This run uses the ASAP7 PDK with modified .lib files. The gates' delay, capacitance and power values were changed, so the results differ from those of the original ASAP7. The other PDK files (.lef, .gds, wire RC) are unchanged.

`src/rtl/keypad_ascii_queue.sv`:
```
// Keypad front end: synchronises and debounces the press strobe, maps the key index to ASCII
// and queues the bytes in a first-word-fall-through FIFO drained over valid/ready.
module keypad_ascii_queue #(
    parameter int unsigned KEY_W           = 4,
    parameter int unsigned DEPTH           = 8,
    parameter int unsigned DEBOUNCE_CYCLES = 500000,
    parameter int unsigned START_PULSE     = 4,
    parameter int unsigned NONE_CODE       = 11
) (
    input  logic                         FPGA_CLK1_50,
    input  logic                         reset_n,
    input  logic [KEY_W-1:0]             num,
    input  logic                         PB_state,
    input  logic                         clr_ovf,
    output logic [7:0]                   data,
    output logic                         valid,
    input  logic                         ready,
    output logic                         start,
    output logic [7:0]                   LED,
    output logic [$clog2(DEPTH+1)-1:0]   count,
    output logic                         overflow
);

    localparam int unsigned PtrW = $clog2(DEPTH);
    localparam int unsigned OccW = $clog2(DEPTH+1);
    localparam int unsigned CntW = $clog2(DEBOUNCE_CYCLES);
    localparam int unsigned RemW = $clog2(START_PULSE+1);
    localparam logic [CntW-1:0] DebMax   = CntW'(DEBOUNCE_CYCLES - 1);
    localparam logic [OccW-1:0] OccFull  = OccW'(DEPTH);
    localparam logic [RemW-1:0] RemStart = RemW'(START_PULSE - 1);

    typedef enum logic [1:0] {StIdle, StDebPrs, StHeld, StDebRel} state_e;

    state_e            state_q;
    logic [CntW-1:0]   deb_cnt_q;
    logic              pb_meta_q, pb_s_q;
    logic              push_q;
    logic [7:0]        push_byte_q;
    logic [7:0]        mem_q [DEPTH];
    logic [PtrW-1:0]   rd_ptr_q, wr_ptr_q;
    logic [OccW-1:0]   count_q, count_d;
    logic [7:0]        led_q;
    logic              start_q;
    logic [RemW-1:0]   start_rem_q;
    logic              overflow_q;

    logic [7:0]        ascii;
    logic              ascii_ok;
    logic              pop, push_ok, drop;

    always_comb begin
        ascii    = 8'h00;
        ascii_ok = 1'b1;
        unique0 case (num[3:0])
            4'd10:   ascii = 8'h2A;
            4'd11:   ascii_ok = 1'b0;
            4'd12:   ascii = 8'h23;
            4'd13:   ascii = 8'h41;
            4'd14:   ascii = 8'h42;
            4'd15:   ascii = 8'h43;
            default: ascii = 8'h30 + {4'h0, num[3:0]};
        endcase
        if (32'(num) > 32'd15 || 32'(num) == NONE_CODE) begin
            ascii_ok = 1'b0;
        end
    end

    always_ff @(posedge FPGA_CLK1_50 or negedge reset_n) begin
        if (!reset_n) begin
            pb_meta_q   <= 1'b0;
            pb_s_q      <= 1'b0;
            state_q     <= StIdle;
            deb_cnt_q   <= '0;
            push_q      <= 1'b0;
            push_byte_q <= 8'h00;
        end else begin
            pb_meta_q <= PB_state;
            pb_s_q    <= pb_meta_q;
            push_q    <= 1'b0;
            unique case (state_q)
                StIdle: begin
                    deb_cnt_q <= '0;
                    if (pb_s_q) state_q <= StDebPrs;
                end
                StDebPrs: begin
                    if (!pb_s_q) begin
                        state_q <= StIdle;
                    end else if (deb_cnt_q == DebMax) begin
                        // Press accepted: capture the key now, push lands next cycle
                        state_q     <= StHeld;
                        push_q      <= ascii_ok;
                        push_byte_q <= ascii;
                    end else begin
                        deb_cnt_q <= deb_cnt_q + CntW'(1);
                    end
                end
                StHeld: begin
                    deb_cnt_q <= '0;
                    if (!pb_s_q) state_q <= StDebRel;
                end
                StDebRel: begin
                    if (pb_s_q) begin
                        state_q <= StHeld;
                    end else if (deb_cnt_q == DebMax) begin
                        state_q <= StIdle;
                    end else begin
                        deb_cnt_q <= deb_cnt_q + CntW'(1);
                    end
                end
                default: state_q <= StIdle;
            endcase
        end
    end

    assign valid   = (count_q != '0);
    assign data    = valid ? mem_q[rd_ptr_q] : 8'h00;
    assign pop     = valid && ready;
    // A full FIFO still accepts a push when a pop frees a slot in the same cycle
    assign push_ok = push_q && ((count_q != OccFull) || pop);
    assign drop    = push_q && (count_q == OccFull) && !pop;

    always_comb begin
        count_d = count_q;
        if (push_ok && !pop) count_d = count_q + OccW'(1);
        if (!push_ok && pop) count_d = count_q - OccW'(1);
    end

    always_ff @(posedge FPGA_CLK1_50) begin
        if (push_ok) mem_q[wr_ptr_q] <= push_byte_q;
    end

    always_ff @(posedge FPGA_CLK1_50 or negedge reset_n) begin
        if (!reset_n) begin
            rd_ptr_q    <= '0;
            wr_ptr_q    <= '0;
            count_q     <= '0;
            led_q       <= 8'h00;
            start_q     <= 1'b0;
            start_rem_q <= '0;
            overflow_q  <= 1'b0;
        end else begin
            count_q <= count_d;
            if (pop)     rd_ptr_q <= rd_ptr_q + PtrW'(1);
            if (push_ok) wr_ptr_q <= wr_ptr_q + PtrW'(1);
            if (push_ok) begin
                led_q       <= push_byte_q;
                start_q     <= 1'b1;
                start_rem_q <= RemStart;
            end else if (start_rem_q != '0) begin
                start_rem_q <= start_rem_q - RemW'(1);
            end else begin
                start_q <= 1'b0;
            end
            if (drop) begin
                overflow_q <= 1'b1;
            end else if (clr_ovf) begin
                overflow_q <= 1'b0;
            end
        end
    end

    assign start    = start_q;
    assign LED      = led_q;
    assign count    = count_q;
    assign overflow = overflow_q;

endmodule

```
`config.mk`:
```
export PLATFORM = asap7
export DESIGN_NAME = keypad_ascii_queue
export DESIGN_NICKNAME = d
export VERILOG_FILES = /design/src/rtl/keypad_ascii_queue.sv
export SDC_FILE = /design/constraint.sdc
export NUM_CORES = 1
export LEC_CHECK = 0
export ABC_AREA = 1
export BUFFER_PORTS_ARGS = -buffer_cell BUFx2_ASAP7_75t_R
export CAP_MARGIN = 20
export CORE_ASPECT_RATIO = 0.6
export CORE_UTILIZATION = 62
export CORNER = WC
export CTS_CLUSTER_DIAMETER = 50
export DETAILED_ROUTE_END_ITERATION = 8
export HOLD_SLACK_MARGIN = 15.0
export MAX_ROUTING_LAYER = M5
export PLACE_DENSITY_LB_ADDON = 0.15
export SYNTH_ARGS = -nofsm -noshare
export SYNTH_HDL_FRONTEND = slang
export SYNTH_SLANG_ARGS = --single-unit
export WC_NLDM_LIB_FILES = /design/modified/asap7sc7p5t_AO_RVT_SS_nldm_211120.lib /design/modified/asap7sc7p5t_INVBUF_RVT_SS_nldm_220122.lib /design/modified/asap7sc7p5t_OA_RVT_SS_nldm_211120.lib /design/modified/asap7sc7p5t_SIMPLE_RVT_SS_nldm_211120.lib /design/modified/asap7sc7p5t_SEQ_RVT_SS_nldm_220123.lib
```
`constraint.sdc`:
```
# times in ps, capacitances in fF
create_clock -name FPGA_CLK1_50 -period 575 [get_ports FPGA_CLK1_50]
set_input_delay 0 -clock FPGA_CLK1_50 [delete_from_list [all_inputs] [get_ports FPGA_CLK1_50]]
set_output_delay 0 -clock FPGA_CLK1_50 [all_outputs]
set_load 1 [all_outputs]
```
`asap7_excerpts/config.mk`:
```
# From asap7/config.mk (excerpt)
# A value set with ?= is a default, which the design's own settings replace.
export DONT_USE_CELLS          = *x1p*_ASAP7* *xp*_ASAP7*
export DONT_USE_CELLS          += SDF* ICG*
export PLACE_DENSITY ?= 0.60
export MIN_ROUTING_LAYER       ?= M2
export MIN_CLK_ROUTING_LAYER   ?= M4
export MAX_ROUTING_LAYER       ?= M7
```
`asap7_excerpts/tech.lef`:
```
# From asap7/lef/asap7_tech_1x_201209.lef (excerpt)
LAYER M1
  TYPE ROUTING ;
  DIRECTION VERTICAL ;
  PITCH 0.036 ;
  WIDTH 0.018 ;
END M1
LAYER M2
  TYPE ROUTING ;
  DIRECTION HORIZONTAL ;
  WIDTH 0.018 ;
  PITCH 0.045 0.036 ;
END M2
LAYER M3
  TYPE ROUTING ;
  DIRECTION VERTICAL ;
  PITCH 0.036 ;
  WIDTH 0.018 ;
END M3
LAYER M4
  TYPE ROUTING ;
  DIRECTION HORIZONTAL ;
  PITCH 0.048 ;
  WIDTH 0.024 ;
END M4
LAYER M5
  TYPE ROUTING ;
  DIRECTION VERTICAL ;
  PITCH 0.048 ;
  WIDTH 0.024 ;
END M5
LAYER M6
  TYPE ROUTING ;
  DIRECTION HORIZONTAL ;
  PITCH 0.064 ;
  WIDTH 0.032 ;
END M6
LAYER M7
  TYPE ROUTING ;
  DIRECTION VERTICAL ;
  PITCH 0.064 ;
  WIDTH 0.032 ;
  TYPE ROUTING ;
  DIRECTION VERTICAL ;
END M7
# From asap7/lef/asap7sc7p5t_28_R_1x_220121a.lef (excerpt)
SITE asap7sc7p5t
  CLASS CORE ;
  SIZE 0.054 BY 0.270 ;
END asap7sc7p5t
```
`asap7_excerpts/setRC.tcl`:
```
# From asap7/setRC.tcl (excerpt)
# Resistance in kohm and capacitance in fF, per um of wire. Final timing uses extracted values instead.
set_layer_rc -layer M2 -resistance 4.62311E-02 -capacitance 1.84542E-01
set_layer_rc -layer M3 -resistance 3.63251E-02 -capacitance 1.53955E-01
set_layer_rc -layer M4 -resistance 2.03083E-02 -capacitance 1.89434E-01
set_layer_rc -layer M5 -resistance 1.93005E-02 -capacitance 1.71593E-01
set_layer_rc -layer M6 -resistance 1.18619E-02 -capacitance 1.76146E-01
set_layer_rc -layer M7 -resistance 1.25311E-02 -capacitance 1.47030E-01
set_wire_rc -signal -resistance 3.23151E-02 -capacitance 1.73323E-01
set_wire_rc -clock -resistance 5.13971E-02 -capacitance 1.44549E-01
```
`asap7_excerpts/modified/cells.lib`:
```
/* Modified .lib (not the original ASAP7 values) */
/* Excerpt of the modified library that the flow read. It holds, for a selection of cell families,
   the type with the most instances after synthesis (run 1). It also covers part of the worst setup
   path after layout (run 1). Delay tables are given for some arcs of that path, cut to the rows and
   columns near its slews and loads. Of an arc's conditions, only those that set its delay on the
   path are kept. Further tables are examples, with their first few index points only. Units and
   nominal conditions, the same in each file, are given once. Everything else is left out. */
/* /design/modified/asap7sc7p5t_AO_RVT_SS_nldm_211120.lib (modified) */
library (asap7sc7p5t_AO_RVT_SS_nldm_211120) {
  delay_model : table_lookup;
  capacitive_load_unit (1,ff);
  leakage_power_unit : "1pW";
  time_unit : "1ps";
  voltage_unit : "1V";
  input_threshold_pct_fall : 50;
  input_threshold_pct_rise : 50;
  nom_voltage : 0.63;
  output_threshold_pct_fall : 50;
  output_threshold_pct_rise : 50;
  slew_lower_threshold_pct_fall : 10;
  slew_lower_threshold_pct_rise : 10;
  slew_upper_threshold_pct_fall : 90;
  slew_upper_threshold_pct_rise : 90;
  lu_table_template (delay_template_7x7_x1) {
    variable_1 : input_net_transition;
    variable_2 : total_output_net_capacitance;
  }
  cell (AO21x1_ASAP7_75t_R) {
    area : 0.08748;
    leakage_power () {
      value : 765.874;
    }
    pin (Y) {
      direction : output;
      function : "(A1 * A2) + (B)";
      max_capacitance : 46.08;
      timing () {
        related_pin : "B";
        timing_sense : positive_unate;
        timing_type : combinational;
        when : "(!A1 * A2)";
        cell_fall (delay_template_7x7_x1) {
          index_1 ("20, 40, 80");
          index_2 ("0.72, 1.44");
          values ( \
            "50.606, 57.324", \
            "57.4307, 64.1522", \
            "67.2803, 74.489" \
          );
        }
      }
    }
    pin (A1) {
      direction : input;
      capacitance : 0.401315;
    }
    pin (A2) {
      direction : input;
      capacitance : 0.412037;
    }
    pin (B) {
      direction : input;
      capacitance : 0.41273;
    }
  }
  cell (AOI221x1_ASAP7_75t_R) {
    area : 0.20412;
    pin (Y) {
      direction : output;
      function : "(!A1 * !B1 * !C) + (!A1 * !B2 * !C) + (!A2 * !B1 * !C) + (!A2 * !B2 * !C)";
      max_capacitance : 46.08;
      timing () {
        related_pin : "B1";
        timing_sense : negative_unate;
        timing_type : combinational;
        when : "(A1 * !A2 * B2 * !C)";
        cell_rise (delay_template_7x7_x1) {
          index_1 ("10, 20, 40");
          index_2 ("0.72, 1.44");
          values ( \
            "30.0939, 40.1512", \
            "33.3989, 43.561", \
            "39.0888, 50.2087" \
          );
        }
      }
    }
    pin (A1) {
      direction : input;
      capacitance : 0.640289;
    }
    pin (A2) {
      direction : input;
      capacitance : 0.605068;
    }
    pin (B1) {
      direction : input;
      capacitance : 0.641265;
    }
    pin (B2) {
      direction : input;
      capacitance : 0.610142;
    }
    pin (C) {
      direction : input;
      capacitance : 0.636964;
    }
  }
}
/* /design/modified/asap7sc7p5t_INVBUF_RVT_SS_nldm_220122.lib (modified) */
library (asap7sc7p5t_INVBUF_RVT_SS_nldm_211120) {
  lu_table_template (delay_template_7x7_x1) {
    variable_1 : input_net_transition;
    variable_2 : total_output_net_capacitance;
  }
  cell (BUFx2_ASAP7_75t_R) {
    area : 0.0729;
    leakage_power () {
      value : 1225.84;
    }
    pin (Y) {
      direction : output;
      function : "A";
      max_capacitance : 92.16;
    }
    pin (A) {
      direction : input;
      capacitance : 0.58754;
    }
  }
  cell (BUFx6f_ASAP7_75t_R) {
    area : 0.1458;
    pin (Y) {
      direction : output;
      function : "A";
      max_capacitance : 184.32;
      timing () {
        related_pin : "A";
        timing_sense : positive_unate;
        timing_type : combinational;
        cell_fall (delay_template_7x7_x1) {
          index_1 ("20, 40, 80, 160");
          index_2 ("2.88, 5.76, 11.52");
          values ( \
            "37.7387, 42.1722, 49.5679", \
            "46.7523, 51.216, 58.573", \
            "60.0251, 64.8244, 72.6204", \
            "77.5342, 82.8368, 91.1747" \
          );
        }
      }
    }
    pin (A) {
      direction : input;
      capacitance : 1.29832;
    }
  }
  cell (INVx1_ASAP7_75t_R) {
    area : 0.04374;
    leakage_power () {
      value : 473.796;
    }
    pin (Y) {
      direction : output;
      function : "!A";
      max_capacitance : 46.08;
      timing () {
        related_pin : "A";
        timing_sense : negative_unate;
        timing_type : combinational;
        cell_rise (delay_template_7x7_x1) {
          index_1 ("5, 10, 20");
          index_2 ("0.72, 1.44, 2.88");
          values ( \
            "13.0162, 19.1565, 31.2811", \
            "15.3342, 21.5169, 33.6553", \
            "19.9251, 26.2377, 38.4034" \
          );
        }
      }
    }
    pin (A) {
      direction : input;
      capacitance : 0.607704;
    }
  }
}
/* /design/modified/asap7sc7p5t_OA_RVT_SS_nldm_211120.lib (modified) */
library (asap7sc7p5t_OA_RVT_SS_nldm_211120) {
  lu_table_template (delay_template_7x7_x1) {
    variable_1 : input_net_transition;
    variable_2 : total_output_net_capacitance;
  }
  power_lut_template (power_template_7x7_x1) {
    variable_1 : input_transition_time;
    variable_2 : total_output_net_capacitance;
  }
  cell (OAI21x1_ASAP7_75t_R) {
    area : 0.11664;
    leakage_power () {
      value : 1985.58;
    }
    pin (Y) {
      direction : output;
      function : "(!A1 * !A2) + (!B)";
      max_capacitance : 46.08;
      timing () {
        related_pin : "A1";
        timing_sense : negative_unate;
        timing_type : combinational;
        cell_rise (delay_template_7x7_x1) {
          index_1 ("5, 10, 20");
          index_2 ("0.72, 1.44");
          values ( \
            "13.9031, 18.2052", \
            "15.2011, 19.4827", \
            "17.9845, 22.277" \
          );
        }
      }
      internal_power () {
        related_pin : "B";
        when : "(!A1 * A2)";
        rise_power (power_template_7x7_x1) {
          index_1 ("5, 10, 20");
          index_2 ("0.72, 1.44");
          values ( \
            "0.320185, 0.324191", \
            "0.314494, 0.318491", \
            "0.306819, 0.312204" \
          );
        }
      }
    }
    pin (A1) {
      direction : input;
      capacitance : 0.904851;
    }
    pin (A2) {
      direction : input;
      capacitance : 0.769443;
    }
    pin (B) {
      direction : input;
      capacitance : 1.02745;
    }
  }
}
/* /design/modified/asap7sc7p5t_SIMPLE_RVT_SS_nldm_211120.lib (modified) */
library (asap7sc7p5t_SIMPLE_RVT_SS_nldm_211120) {
  lu_table_template (delay_template_7x7_x1) {
    variable_1 : input_net_transition;
    variable_2 : total_output_net_capacitance;
  }
  power_lut_template (power_template_7x7_x1) {
    variable_1 : input_transition_time;
    variable_2 : total_output_net_capacitance;
  }
  cell (AND3x1_ASAP7_75t_R) {
    area : 0.08748;
    leakage_power () {
      value : 1100.69;
    }
    pin (Y) {
      direction : output;
      function : "(A * B * C)";
      max_capacitance : 46.08;
      timing () {
        related_pin : "A";
        timing_sense : positive_unate;
        timing_type : combinational;
        cell_rise (delay_template_7x7_x1) {
          index_1 ("5, 10");
          index_2 ("0.72, 1.44");
          values ( \
            "31.3921, 37.1028", \
            "32.5771, 38.2541" \
          );
        }
      }
    }
    pin (A) {
      direction : input;
      capacitance : 0.422474;
    }
    pin (B) {
      direction : input;
      capacitance : 0.393572;
    }
    pin (C) {
      direction : input;
      capacitance : 0.392964;
    }
  }
  cell (FAx1_ASAP7_75t_R) {
    area : 0.20412;
    leakage_power () {
      value : 1379.55;
    }
    pin (CON) {
      direction : output;
      function : "(!A * !B) + (!A * !CI) + (!B * !CI)";
      max_capacitance : 46.08;
      timing () {
        related_pin : "A";
        timing_sense : negative_unate;
        timing_type : combinational;
        cell_rise (delay_template_7x7_x1) {
          index_1 ("5, 10, 20");
          index_2 ("0.72, 1.44");
          values ( \
            "45.8581, 60.5285", \
            "48.5368, 63.2521", \
            "53.2684, 68.0361" \
          );
        }
      }
    }
    pin (SN) {
      direction : output;
      function : "(A * B * !CI) + (A * !B * CI) + (!A * B * CI) + (!A * !B * !CI)";
      max_capacitance : 46.08;
    }
    pin (A) {
      direction : input;
      capacitance : 1.39558;
    }
    pin (B) {
      direction : input;
      capacitance : 1.52701;
    }
    pin (CI) {
      direction : input;
      capacitance : 1.15876;
    }
  }
  cell (NAND2x1_ASAP7_75t_R) {
    area : 0.08748;
    leakage_power () {
      value : 775.124;
    }
    pin (Y) {
      direction : output;
      function : "(!A) + (!B)";
      max_capacitance : 46.08;
      timing () {
        related_pin : "A";
        timing_sense : negative_unate;
        timing_type : combinational;
        cell_rise (delay_template_7x7_x1) {
          index_1 ("5, 10");
          index_2 ("0.72, 1.44, 2.88");
          values ( \
            "17.8135, 23.4619, 34.5208", \
            "19.7702, 25.4671, 36.5719" \
          );
        }
      }
      internal_power () {
        related_pin : "B";
        rise_power (power_template_7x7_x1) {
          index_1 ("5, 10, 20");
          index_2 ("0.72, 1.44, 2.88");
          values ( \
            "0.147092, 0.151693, 0.15504", \
            "0.141051, 0.146812, 0.150802", \
            "0.13636, 0.139468, 0.145284" \
          );
        }
      }
    }
    pin (A) {
      direction : input;
      capacitance : 0.804662;
    }
    pin (B) {
      direction : input;
      capacitance : 0.804266;
    }
  }
  cell (NOR2x1_ASAP7_75t_R) {
    area : 0.08748;
    leakage_power () {
      value : 1339;
    }
    pin (Y) {
      direction : output;
      function : "(!A * !B)";
      max_capacitance : 46.08;
      timing () {
        related_pin : "A";
        timing_sense : negative_unate;
        timing_type : combinational;
        cell_rise (delay_template_7x7_x1) {
          index_1 ("5, 10, 20");
          index_2 ("0.72, 1.44, 2.88");
          values ( \
            "19.9409, 26.5906, 39.7447", \
            "22.2748, 28.9738, 42.182", \
            "26.3151, 33.0642, 46.3527" \
          );
        }
      }
    }
    pin (A) {
      direction : input;
      capacitance : 0.902597;
    }
    pin (B) {
      direction : input;
      capacitance : 0.917428;
    }
  }
  cell (OR3x1_ASAP7_75t_R) {
    area : 0.08748;
    leakage_power () {
      value : 889.288;
    }
    pin (Y) {
      direction : output;
      function : "(A) + (B) + (C)";
      max_capacitance : 46.08;
      timing () {
        related_pin : "A";
        timing_sense : positive_unate;
        timing_type : combinational;
        cell_rise (delay_template_7x7_x1) {
          index_1 ("5, 10, 20");
          index_2 ("0.72, 1.44, 2.88");
          values ( \
            "24.4485, 30.6422, 42.5106", \
            "26.6649, 32.8891, 44.8133", \
            "31.085, 37.2762, 49.0649" \
          );
        }
      }
    }
    pin (A) {
      direction : input;
      capacitance : 0.433851;
    }
    pin (B) {
      direction : input;
      capacitance : 0.403613;
    }
    pin (C) {
      direction : input;
      capacitance : 0.404025;
    }
  }
  cell (TIEHIx1_ASAP7_75t_R) {
    area : 0.04374;
    leakage_power () {
      value : 0.891531;
    }
    pin (H) {
      direction : output;
      function : "1";
    }
  }
  cell (XOR2x2_ASAP7_75t_R) {
    area : 0.16038;
    leakage_power () {
      value : 2271.16;
    }
    pin (Y) {
      direction : output;
      function : "(A * !B) + (!A * B)";
      max_capacitance : 92.16;
      timing () {
        related_pin : "A";
        timing_sense : positive_unate;
        timing_type : combinational;
        when : "!B";
        cell_rise (delay_template_7x7_x1) {
          index_1 ("5, 10, 20");
          index_2 ("1.44, 2.88");
          values ( \
            "47.623, 56.4254", \
            "49.7229, 58.5064", \
            "53.3403, 62.1235" \
          );
        }
      }
    }
    pin (A) {
      direction : input;
      capacitance : 0.643914;
    }
    pin (B) {
      direction : input;
      capacitance : 0.684879;
    }
  }
}
/* /design/modified/asap7sc7p5t_SEQ_RVT_SS_nldm_220123.lib (modified) */
library (asap7sc7p5t_SEQ_RVT_SS_nldm_220123) {
  lu_table_template (delay_template_7x7) {
    variable_1 : input_net_transition;
    variable_2 : total_output_net_capacitance;
  }
  power_lut_template (passive_power_template_7x1) {
    variable_1 : input_transition_time;
  }
  cell (DFFASRHQNx1_ASAP7_75t_R) {
    area : 0.37908;
    pin (QN) {
      direction : output;
      function : "IQN";
      max_capacitance : 46.08;
      timing () {
        related_pin : "CLK";
        timing_sense : non_unate;
        timing_type : rising_edge;
        cell_fall (delay_template_7x7) {
          index_1 ("40, 80");
          index_2 ("2.88, 5.76");
          values ( \
            "141.943, 166.991", \
            "155.428, 180.501" \
          );
        }
      }
    }
    pin (CLK) {
      direction : input;
      capacitance : 0.499079;
    }
    pin (D) {
      direction : input;
      capacitance : 0.606983;
    }
    pin (RESETN) {
      direction : input;
      capacitance : 0.809629;
    }
    pin (SETN) {
      direction : input;
      capacitance : 1.18037;
    }
    ff (IQN,IQNN) {
      clear : "!SETN";
      clocked_on : "CLK";
      next_state : "!D";
      preset : "!RESETN";
    }
  }
  cell (DFFHQNx1_ASAP7_75t_R) {
    area : 0.2916;
    leakage_power () {
      value : 2077.84;
    }
    pin (QN) {
      direction : output;
      function : "IQN";
      max_capacitance : 46.08;
    }
    pin (CLK) {
      direction : input;
      capacitance : 0.513634;
      internal_power () {
        when : "(!D * !QN)";
        fall_power (passive_power_template_7x1) {
          index_1 ("5, 10");
          values ( \
            "0.361042, 0.359359" \
          );
        }
      }
    }
    pin (D) {
      direction : input;
      capacitance : 0.603435;
    }
    ff (IQN,IQNN) {
      clocked_on : "CLK";
      next_state : "!D";
    }
  }
}
```
(results with the modified .lib)
### Yosys cells after proc, flatten, opt, wreduce, memory -nomap -nowiden

Memories as Yosys holds them, arrays and structs flattened.
Cells that the tools add are included.

* equality and inequality tests: 19
* $add $sub $neg: 7
* reductions and logical operators: 19
* muxes and demuxes: 27

Operator list (count)
* $mux W19: 3
* $pmux W19 S3: 1
* $pmux W7 S6: 1
* $eq A4 B4 Y1 const B: 7
* $add A19 B1 Y19 const B: 1
* $eq A19 B19 Y1 const B: 1
* $mux W2: 6
* $mux W1: 10
* $ne A2 B2 Y1 const B: 5
* $mux W4: 2
* $mux W8: 1
* $pmux W2 S4: 1
* $add A6 B4 Y7 const A: 1
* $add A3 B1 Y3 const B: 2
* $logic_and A1 B1 Y1: 6
* $mux W3: 2
* $ne A3 B3 Y1 const B: 2
* $reduce_bool A2 Y1: 3
* $add A4 B1 Y4 const B: 1
* $eq A2 B2 Y1 const B: 2
* $ne A4 B4 Y1 const B: 1
* $reduce_and A4 Y1: 1
* $reduce_bool A4 Y1: 1
* $sub A4 B1 Y4 const B: 1
* 9 further kinds: 10

* bits in registers: 55
* memories: 1
* output and inout bits: 23
* input bits: 9
* logic and storage cells: 86
* memory bits (writable): 64

Memory list
* mem_q: words 8, width 8, read ports 1, clocked after Yosys merged registers in 0, write ports 1, line 39 `logic [7:0] mem_q [DEPTH];`

### Depth between registers and ports, before layout

Gate-level depths: netlist (run 1).

* word-level depth: 7
* gate-level depth with buffers: 10
* gate-level depth less buffers: 9

### Worst setup path after synthesis (run 1)

No wires, ideal clock.

* path type: flip-flop to flip-flop
* from: register count_q[2], in the netlist count[2]
* to: register count_q[2], in the netlist count[2]
* data arrival time: 505.1 ps
* clock period less this slack: 553.9 ps
* data required time: 526.2 ps
* path slack: 21.1 ps
* library setup time: 48.8 ps
* path buffers: 0
* cell stages (with the launch flop): 10
* cell sequence: DFFASRHQNx1 > AND2x2 > AND2x2 > OR3x1 > INVx1 > FAx1 > XOR2x2 > OAI21x1 > OAI21x1 > OAI21x1

* cells in the longest elaborated chain, start to end: 7
* elaborated cells on any way between the ends: 14
* classes of those cells: add/sub: 2; eq/ne: 1; mux: 2; reduce/logical: 9

RTL lines
* from (decl): line 41 `logic [OccW-1:0] count_q, count_d;`
* from (signal assigned): line 142 `count_q <= count_d;`
* branches (longest 7 deep; another with $add A4 B1 Y4)

Parallel ways; which one is timed is not known. The select of a mux whose other input is x is not followed.
A chain may end at the register's enable or synchronous reset.

### Worst setup path after layout (run 1)

* from: register rd_ptr_q[0]
* to: output data[2]

* cells in the longest elaborated chain, start to end: 2

RTL lines
* from (decl): line 40 `logic [PtrW-1:0] rd_ptr_q, wr_ptr_q;`
* from (signal assigned): line 143 `if (pop) rd_ptr_q <= rd_ptr_q + PtrW'(1);`
* $mem_v2 Z8 W8
* $mux W8: line 116 `assign data = valid ? mem_q[rd_ptr_q] : 8'h00;`
* to (decl): line 15 `output logic [7:0] data,`

Every way passes these cells.

### The excerpt's cells in the synthesized netlist (run 1)

Cells by type
* INVx1: count 121, area of all instances 5.293 µm²
* OAI21x1: count 93, area of all instances 10.848 µm²
* NAND2x1: count 92, area of all instances 8.048 µm²
* AO21x1: count 58, area of all instances 5.074 µm²
* DFFHQNx1: count 56, area of all instances 16.330 µm²
* DFFASRHQNx1: count 53, area of all instances 20.091 µm²
* BUFx2: count 44, area of all instances 3.208 µm²
* AND3x1: count 33, area of all instances 2.887 µm²
* AOI221x1: count 18, area of all instances 3.674 µm²
* NOR2x1: count 12, area of all instances 1.050 µm²
* BUFx6f: count 10, area of all instances 1.458 µm²
* XOR2x2: count 9, area of all instances 1.443 µm²
* OR3x1: count 9, area of all instances 0.787 µm²
* FAx1: count 1, area of all instances 0.204 µm²
* TIEHIx1: count 1, area of all instances 0.044 µm²
* other types (18): count 76, area of all instances 9.535 µm²
* all cells: count 686, area of all instances 89.973 µm²

### Worst setup path after layout (run 1), arc by arc

Loads are pin plus wire capacitance. Wire resistance can move a delay away from a plain table lookup.

* path type: flip-flop to output port
* launch clock arrival: 139.7 ps

Arcs
* DFFASRHQNx1: arc CLK->QN, edges rise->fall, wire delay to the input 0.0 ps, input slew 70.0 ps, fanout 2, load capacitance 3.27 fF, cell delay 155.4 ps, arrival at the output 295.1 ps
* BUFx6f: arc A->Y, edges fall->fall, wire delay to the input 0.2 ps, input slew 78.8 ps, fanout 10, load capacitance 9.66 fF, cell delay 68.7 ps, arrival at the output 364.1 ps
* BUFx6f: arc A->Y, edges fall->fall, wire delay to the input 2.4 ps, input slew 36.8 ps, fanout 8, load capacitance 5.24 fF, cell delay 48.3 ps, arrival at the output 414.9 ps
* AO21x1: arc A2->Y, edges fall->fall, wire delay to the input 1.7 ps, input slew 23.4 ps, fanout 1, load capacitance 0.86 fF, cell delay 50.1 ps, arrival at the output 466.7 ps
* AO21x1: arc B->Y, edges fall->fall, wire delay to the input 0.1 ps, input slew 24.6 ps, fanout 1, load capacitance 0.89 fF, cell delay 53.7 ps, arrival at the output 520.5 ps
* AOI221x1: arc B1->Y, edges fall->rise, wire delay to the input 0.1 ps, input slew 25.7 ps, fanout 1, load capacitance 0.84 fF, cell delay 36.7 ps, arrival at the output 557.3 ps
* BUFx3: arc A->Y, edges rise->rise, wire delay to the input 0.1 ps, input slew 61.6 ps, fanout 1, load capacitance 1.24 fF, cell delay 50.4 ps, arrival at the output 607.8 ps

* data arrival time: 608.0 ps
* data required time: 575.0 ps
* path slack: -33.0 ps

(results with the modified .lib)
==> run summary, run 1 <==
CP Data Arrival Time = 608 ps
Max cap viols = 0
Final hold violations = 0
Skew final = 14.4 ps
Pin slew with the least headroom to its limit = 172 ps
Worst r2r path cells = 8
Top_reg_cell synth = DFFHQNx1
Commonest cells after routing, fill and taps aside = 119 x INVx1, 93 x OAI21x1, 92 x NAND2x1, 74 x BUFx2, 58 x AO21x1
Most common cell after layout, fill and taps aside = INVx1
Worst-Skew Late Latency = 141 ps
Setup violators final = 7
Largest net degree at the start of global routing = 40
Max_slew headroom = 46.1%
CP Launch Type = register
Clock slew seen by the registers of the worst setup and hold paths = 73 ps
Remaining DRCs = 0
Dpl hpwl = 1230 um
Initial core utilization = 63.2%
First-pass GRT wire length = 2640 um
Slew Viols, Final = 0
Highest metal used = M5
Core Box Area = 142 um^2
WP buf/inv = 3
Gpl congestion = 0.680
Vias per cell = 7.02
Final instance area = 97.4 um^2
TritonCTS clock tree = done
Endpoint type of the worst setup path = output pin
Flop2flop setup slack = 21 ps
Synth unique cells = 33
DR pass1 iterations = 4
DR WL/cell = 1.91 um
Detail Route Antenna Nets = 0
Clock sinks = 109
Main area contributors after synthesis = DFFASRHQNx1 22%, DFFHQNx1 18%, OAI21x1 12%
Tot GR Track Use = 13.5%
Share of cells above drive strength 1 = 21.1%
Failing checks = negative setup slack
Fin worst setup slack = -33.0 ps
Total power = 401 uW
Synth Area per Inst = 0.131 um^2
R2R Path End = deb_cnt_q[3]
CTS buffer count = 9
Crit path required time = 575 ps
Number of H-tree levels = 3
Total Die Area = 199 um^2
Placement Rows = 34
CP max stage delay = 155 ps
GR Overflow Total = 0
FMAX = 1640 MHz
Aggregate routed wire length = 1630 um
Worst path top cell family by delay = buffers and inverters
M4 wire len = 222 um
M3 wire length = 687 um
Final Critical Period = 608 ps
IO Count = 32
DP Area = 91.6 um^2
Drt initial violations = 143
FF-to-FF Start = deb_cnt_q[1]
Tightest Hold Check Type = input pin to asynchronous set/reset pin
Number of port buffers = 29
Vias = 5998
Slowest CP cell = DFFASRHQNx1
Maximum VDD drop = 0.00324 V
Synth Warn # = 1
Fraction of registers with async set/reset = 48.6%
Area leader, netlist = DFFASRHQNx1
Nets = 791
Flops & latches, synth = 109
Cell chain of the critical path = BUFx6f, BUFx6f, AO21x1, AO21x1, AOI221x1, BUFx3
Post-synthesis sequential area ratio = 40.5%
Area delta synth->final = 8.26%
Status = complete, but fails checks
Period utilisation layout = 106%
Pwr per Cell Area = 4110 nW/um^2
WS Path Type = register to output pin
Synthesized instance count = 686
Share of the synthesized area in the top cell type = 22.3%
Clock Tree Buf Depth = 2
Final antenna diode count = 0
Die Width = 17.6 um
RSZ-0062 raised after global routing = true
M2 Routed Length = 702 um
Vias in the first global route = 5486
Die H = 11.3 um
Core Util, Final = 68.5%
Crit Path Max Fanout = 10
Clock Tree Root = BUFx4
Leakage = 785 nW
Netlist Area Pre-Place = 90.0 um^2
-- tightest hold or removal path, cell delays in order --
cell and delay, ps:
BUFx2 25, BUFx2 31, BUFx2 32, BUFx3 31, BUFx2 33, BUFx2 90
-- kinds of logic after synthesis --
kind of cell / synth area share (%)
AOI/OAI and AO/OA: 24.2
adders and majority gates: 0.227
other: 0.0972
xor gates and xnor gates: 1.60
and+or+nand+nor: 19.7
DFF: 40.5
buffers and inverters: 13.7
-- state kept, by name (all words and copies together), names as in the netlist, 2 cells and up --
name	cells
count	4
wr_ptr_q	3
mem_q	56
start_rem_q	3
LED	7
rd_ptr_q	3
deb_cnt_q	19
push_byte_q	7
state_q	2
-- stage by stage --
step | hold slack (ps) | TNS (ps) | setup WS, ps | instances
floorplan | -34.5 | 0 | 21.1 | 739
global placement | 11.8 | 0 | 35.4 | 792
detailed placement | 11.9 | 0 | 24.7 | 792
CTS | 22.5 | -139 | -30.3 | 851
global route | 20.4 | -283 | -51.0 | 854
finish | 24.3 | -144 | -33.0 | 854
-- worst max-delay path by stage --
stage                       startpoint            end  depth (start not counted)
after floorplan               count[2]       count[2]                          9
after CTS                  rd_ptr_q[0]        data[1]                          6
after detailed placement  deb_cnt_q[0]  deb_cnt_q[10]                          8
after global routing       rd_ptr_q[0]        data[1]                          6
after global placement        count[2]    mem_q[0][4]                          7
final                      rd_ptr_q[0]        data[2]                          6
-- Yosys cell counts, types with 7 or more instances --
master,number
BUFx12f,7
XOR2x2,9
NAND2x1,92
AND3x1,33
AOI221x1,18
OAI21x1,93
INVx1,121
DFFASRHQNx1,53
AND4x1,7
AO21x1,58
BUFx6f,10
NOR2x1,12
BUFx2,44
OR3x1,9
AND2x2,18
NAND3x1,7
DFFHQNx1,56
OA21x2,11
-- per-layer routing --
| layer | vias up | track usage (%) |
|---|---|---|
| M7 | - | - |
| M6 | 0 | - |
| M5 | 0 | 1.41 |
| M4 | 26 | 3.26 |
| M3 | 388 | 17.9 |
| M2 | 3283 | 28.2 |
| M1 | 2301 | - |
-- power by group --
| group | internal [mW] | total [mW] | switching [mW] |
|---|---|---|---|
| sequential | 0.126 | 0.133 | 0.00683 |
| clock | 0.0283 | 0.0969 | 0.0686 |
| combinational | 0.0945 | 0.171 | 0.0760 |
| total | 0.248 | 0.401 | 0.151 |
-- cell type report --
type / instances / area [um^2]
tap: 68 / 1.98
clock inverter: 6 / 0.831
multi-input combinational: 387 / 41.3
timing repair buffer: 95 / 7.81
clock buffer: 10 / 1.09
tie: 55 / 2.41
timing repair inverter: 1 / 0.0583
sequential: 109 / 36.4
fill: 724 / 44.9
inverter: 123 / 5.53
-- what timing repair did --
item                                    4_1_cts  5_1_grt
gates resized for setup                      21        1
endpoints found under the setup margin        7       49
pin swaps                                     4        0
hold buffers                                 39        0
setup buffers                                 3        3
cloned                                        1        0
endpoints found under the hold margin        69        0
(Power assumes the default switching activity.)
==> run 2: changes to the inputs <==
Settings changed: CTS_CLUSTER_DIAMETER 50 to 8, REMOVE_ABC_BUFFERS from default to 1, TNS_END_PERCENT from default to 5.
(results with the modified .lib)
==> run summary, run 2 (synthesis results as in run 1) <==
Placement Rows = 34 (unchanged)
Aggregate routed wire length = 1620 um (-0.92%)
Drt initial violations = 75 (-48%)
Top Registers = mem_q x56, deb_cnt_q x19
Hold Path Cell Cnt = 6
Worst min-delay path startpoint = num[0]
M3 wire length = 682 um (-0.73%)
Tightest Hold Check Type = input pin to register
Setup violators final = 7 (unchanged)
FMAX = 1630 MHz (-0.81%)
Vias in the first global route = 5387 (-1.8%)
IO Count = 32 (unchanged)
Dpl cells = 791 (-0.13%)
CP Data Arrival Time = 613 ps (+5 ps)
Final instance area = 96.3 um^2 (-1.2%)
Period utilisation layout = 107% (+0.86 points)
Leakage = 769 nW (-2.0%)
CTS buffer count = 9 (unchanged)
Final Critical Period = 613 ps (+4.96 ps)
WS Path Type = register to output pin
Initial core utilization = 63.2% (unchanged)
Crit Path Max Fanout = 8 (-2)
Final antenna diode count = 0 (unchanged)
Final cell count without fillers = 847 (-0.82%)
M2 Routed Length = 716 um (+2.0%)
Vias = 5947 (-0.85%)
Slew Viols, Final = 0 (unchanged)
Pin slew with the least headroom to its limit = 222 ps (+49.9 ps)
M3 usage in global routing = 17.7% (-0.19 points)
M4 wire len = 196 um (-12%)
Clock sinks = 109 (unchanged)
Fin worst setup slack = -37.9 ps (-4.96 ps)
Worst r2r path cells = 9 (+1)
Core Box Area = 142 um^2 (unchanged)
Area delta synth->final = 6.98%
Worst-Skew Late Latency = 138 ps (-3 ps)
Share of cells above drive strength 1 = 20.5% (-0.58 points)
Gpl congestion = 0.649 (-4.6%)
Total Die Area = 199 um^2 (unchanged)
Core Util, Final = 67.7% (-0.81 points)
Max reg flops = 56 (unchanged)
Pwr per Cell Area = 4090 nW/um^2 (-0.58%)
Biggest register = mem_q
Remaining DRCs = 0 (unchanged)
Flop2flop setup slack = 30 ps (+9 ps)
Failing checks = negative setup slack
GR Overflow Total = 0 (unchanged)
First-pass GRT wire length = 2620 um (-0.61%)
Clock Tree Buf Depth = 2 (unchanged)
Die H = 11.3 um (unchanged)
Critical Path Start = rd_ptr_q[0]
Die Width = 17.6 um (unchanged)
DR WL/cell = 1.91 um (-0.10%)
Clock Tree Root = BUFx4
GRT M4 Usage = 2.94% (-0.32 points)
Max cap viols = 0 (unchanged)
Nets = 784 (-0.88%)
Largest net degree at the start of global routing = 30 (-25%)
Status = complete, but fails checks
Max_slew headroom = 30.6% (-16 points)
GRT Max-Usage Layer = M2
RSZ-0062 raised after global routing = true
M2 global-route usage = 28.2% (about the same)
Most common cell after layout, fill and taps aside = INVx1
Number of port buffers = 29 (unchanged)
Final hold violations = 0 (unchanged)
Tot GR Track Use = 13.4% (-0.072 points)
Setup TNS Final = -168 ps (-23.5 ps)
Hold worst-path end = push_byte_q[6]
R2R Path End = deb_cnt_q[3]
Skew final = 12.1 ps (-2.32 ps)
Number of H-tree levels = 3 (unchanged)
CP Launch Type = register
Detail Route Antenna Nets = 0 (unchanged)
Clock slew seen by the registers of the worst setup and hold paths = 66 ps (-7 ps)
DR pass1 iterations = 4 (unchanged)
FF-to-FF Start = deb_cnt_q[4]
Endpoint type of the worst setup path = output pin
Vias per cell = 7.02 (about the same)
Crit path required time = 575 ps (about the same)
Dpl hpwl = 1220 um (-0.86%)
DP Area = 91.1 um^2 (-0.57%)
TritonCTS clock tree = done
Commonest cells after routing, fill and taps aside = 119 x INVx1, 93 x OAI21x1, 92 x NAND2x1, 72 x BUFx2, 58 x AO21x1
Maximum VDD drop = 0.00341 V (+5.1%)
-- run 2: changes by cell type in the layout (fill, tap and decap cells not counted), moves of 2 or more --
cell    change
BUFx6f      -8
BUFx3       +3
AND2x4      +2
BUFx2       -2
OR3x1       -2
OR3x2       +2
-- run 2: layout make-up --
type | count | area, um^2
Sequential cell | 109 | 36.4
Inverter | 123 | 5.54
Clock inverter | 5 | 0.452
Tap cell | 68 | 1.98
Fill cell | 763 | 46.0
Clock buffer | 11 | 1.24
Timing Repair Buffer | 89 | 6.94
Tie cell | 55 | 2.41
Multi-Input combinational cell | 387 | 41.3
-- run 2: critical path, stage by stage (launching register included) --
cell and delay (ps):
DFFASRHQNx1 160, BUFx3 73, BUFx6f 47, AO21x1 47
AO21x1 51, AOI221x1 42, BUFx3 52
-- run 2: how the worst max path moves through the flow --
stage	end	slack, ps	depth (start not counted)
after floorplan	deb_cnt_q[3]	-26	8
after global placement	mem_q[7][3]	34	6
after detailed placement	mem_q[6][6]	20	6
after CTS	data[2]	-40	6
after global routing	data[5]	-64	6
final	data[2]	-38	6
-- run 2: power by group --
group          internal (mW)  switching, mW  total [mW]
logic                 0.0918         0.0744       0.167
registers              0.125        0.00625       0.132
clock network         0.0297         0.0650      0.0947
total                  0.247          0.146       0.393
-- run 2: stage by stage --
step                      worst slack (ps)  hold WS, ps  power (mW)
after floorplan                      -25.6        -34.5       0.252
after global placement                34.4         13.3       0.288
after detailed placement              20.4         13.3       0.290
after CTS                            -40.5         20.4       0.392
after global routing                 -63.9         21.7       0.408
final                                -37.9         27.3       0.393
-- run 2: timing repair --
action	in CTS	in global routing
hold buffers	37	0
endpoints found under the hold margin	45	0
endpoints found under the setup margin	11	24
pin swaps	0	4
setup buffers	2	1
-- run 2: per-layer routing --
layer  vias up  share of wire [%]
M1        2288                  -
M2        3248                 44
M3         380                 42
M4          31                 12
M5           0                1.2
M6           0                  0
M7           -                  0
==> run 3: changes to the inputs <==
Settings changed: CORE_UTILIZATION 62 to 56.
Clock period 575 ps to 560 ps, I/O delays scaled along.
(results with the modified .lib)
==> run summary, run 3 (synthesis results as in run 1) <==
Fin worst setup slack = -49.2 ps (-11.3 ps)
Failing checks = negative setup slack
M3 usage in global routing = 16.5% (-1.2 points)
Drt initial violations = 152 (+100%)
CP max stage delay = 159 ps (about the same)
Worst r2r path cells = 8 (-1)
Largest net degree at the start of global routing = 33 (+10%)
Hold slack = 19.8 ps (-7.49 ps)
Setup violators final = 7 (unchanged)
Flop2flop setup slack = 15 ps (-15 ps)
CTS buffer count = 9 (unchanged)
Biggest register = mem_q
Slowest CP cell = DFFASRHQNx1
GRT Max-Usage Layer = M2
RSZ-0062 raised after global routing = true
Worst-Skew Late Latency = 143 ps (+6 ps)
Skew final = 12.7 ps (+0.599 ps)
Vias per cell = 6.96 (-0.93%)
Area of the multi-input gates = 41.2 um^2 (-0.21%)
WS Path Type = register to output pin
Final antenna diode count = 0 (unchanged)
Number of port buffers = 29 (unchanged)
FF-to-FF Start = deb_cnt_q[16]
Hold worst-path end = push_byte_q[1]
Tightest Hold Check Type = input pin to register
Crit path required time = 560 ps (-15 ps)
Clock sinks = 109 (unchanged)
Die Width = 18.4 um (+4.6%)
Worst path top cell family by delay = buffers and inverters
Pin slew with the least headroom to its limit = 189 ps (-33.4 ps)
CP Data Arrival Time = 609 ps (-4 ps)
Pwr per Cell Area = 4270 nW/um^2 (+4.4%)
IO Count = 32 (unchanged)
Area delta synth->final = 9.53%
Cell chain of the critical path = BUFx3, BUFx6f, AO21x1, AO21x1, AOI221x1, BUFx3
M3 wire length = 702 um (+2.9%)
R2R Path End = deb_cnt_q[3]
Clock Tree Buf Depth = 2 (unchanged)
M2 global-route usage = 25.5% (-2.6 points)
First-pass GRT wire length = 2630 um (+0.46%)
Tot GR Track Use = 12.2% (-1.2 points)
Period utilisation layout = 109%
Remaining DRCs = 0 (unchanged)
GR Overflow Total = 0 (unchanged)
Worst min-delay path startpoint = num[0]
Die H = 11.8 um (+4.3%)
Max cap viols = 0 (unchanged)
Initial core utilization = 56.8% (-6.5 points)
Slew Viols, Final = 0 (unchanged)
CP Launch Type = register
Vias = 5975 (+0.47%)
Status = complete, but fails checks
Detail Route Antenna Nets = 0 (unchanged)
Endpoint type of the worst setup path = output pin
Setup TNS Final = -302 ps (-134 ps)
DR WL/cell = 1.86 um (-2.4%)
FF+latch area = 36.4 um^2 (unchanged)
Core Util, Final = 62.2% (-5.5 points)
Leakage = 794 nW (+3.2%)
Total power = 420 uW (+6.8%)
Vias in the first global route = 5352 (-0.65%)
Clock slew seen by the registers of the worst setup and hold paths = 75 ps (+9 ps)
Nets = 792 (+1.0%)
Number of H-tree levels = 3 (unchanged)
Max reg flops = 56 (unchanged)
Commonest cells after routing, fill and taps aside = 120 x INVx1, 93 x OAI21x1, 92 x NAND2x1, 76 x BUFx2, 58 x AO21x1
M4 wire len = 147 um (-25%)
Final Critical Period = 609 ps
Crit Path Max Fanout = 10 (+2)
Total Die Area = 217 um^2 (+9.1%)
Final hold violations = 0 (unchanged)
M2 Routed Length = 728 um (+1.7%)
Most common cell after layout, fill and taps aside = INVx1
Maximum VDD drop = 0.00385 V (+13%)
Core Box Area = 159 um^2 (+11%)
FMAX = 1640 MHz
Hold Path Cell Cnt = 7 (+1)
WP buf/inv = 3 (unchanged)
Top Registers = mem_q x56, deb_cnt_q x19
Gpl congestion = 0.629 (-3.0%)
Aggregate routed wire length = 1600 um (-0.99%)
Dpl hpwl = 1210 um (-0.94%)
DR pass1 iterations = 3 (-1)
Share of cells above drive strength 1 = 21.0% (+0.43 points)
TritonCTS clock tree = done
Max_slew headroom = 41.0% (+10 points)
Filler Cell Count = 857 (+12%)
Placement Rows = 36 (+5.9%)
Clock Tree Root = BUFx4
GRT M4 Usage = 2.22% (-0.72 points)
## run 3: worst reg2reg max path, stage delays in order, from the launching register on
cell,delay [ps]
DFFASRHQNx1,153
INVx1,47
AND3x1,59
NAND3x2,29
OAI21x1,41
INVx1,76
NAND2x1,58
NAND3x1,26
INVx1,25
## run 3: layout make-up
| class | count | share of cell area, % |
|---|---|---|
| sequential | 109 | 37.0 |
| inverter | 123 | 5.59 |
| multi-input combinational | 387 | 41.8 |
| clock inverter | 6 | 1.60 |
| tap | 72 | 2.13 |
| timing repair buffer | 97 | 8.11 |
| clock buffer | 10 | 1.38 |
| tie | 55 | 2.44 |
## run 3: worst max-delay path by stage
stage / start / endpoint / slack, ps / cells after the start
final: rd_ptr_q[0] / data[2] / -49 / 6
after global routing: rd_ptr_q[0] / data[2] / -76 / 6
after CTS: rd_ptr_q[0] / data[2] / -55 / 6
after detailed placement: deb_cnt_q[1] / deb_cnt_q[3] / 20 / 8
after global placement: count[2] / mem_q[7][4] / 29 / 7
after floorplan: deb_cnt_q[0] / deb_cnt_q[3] / -41 / 8
## run 3: metrics by stage
stage	instances	setup WS, ps	area [um^2]
global placement	801	29.0	92.0
CTS	859	-54.9	98.4
finish	859	-49.2	98.5
detailed placement	801	20.4	92.0
floorplan	674	-40.6	85.4
global route	859	-75.6	98.5
## run 3: power by group
| part | total [mW] | internal, mW | switching [mW] |
|---|---|---|---|
| registers | 0.136 | 0.129 | 0.00653 |
| clock network | 0.115 | 0.0393 | 0.0761 |
| logic | 0.169 | 0.0934 | 0.0754 |
## run 3: what timing repair did
item / 4_1_cts / 5_1_grt
setup buffers: 3 / 0
pin swaps: 3 / 3
endpoints found under the hold margin: 48 / 0
setup endpoints to repair: 7 / 43
hold buffers: 39 / 0
## run 3: per-layer routing
| metal | vias up | share of wire [%] |
|---|---|---|
| M1 | 2303 | - |
| M2 | 3329 | 46 |
| M3 | 321 | 44 |
| M4 | 22 | 9.2 |
| M5 | 0 | 1.3 |
| M6 | 0 | 0 |
| M7 | - | 0 |
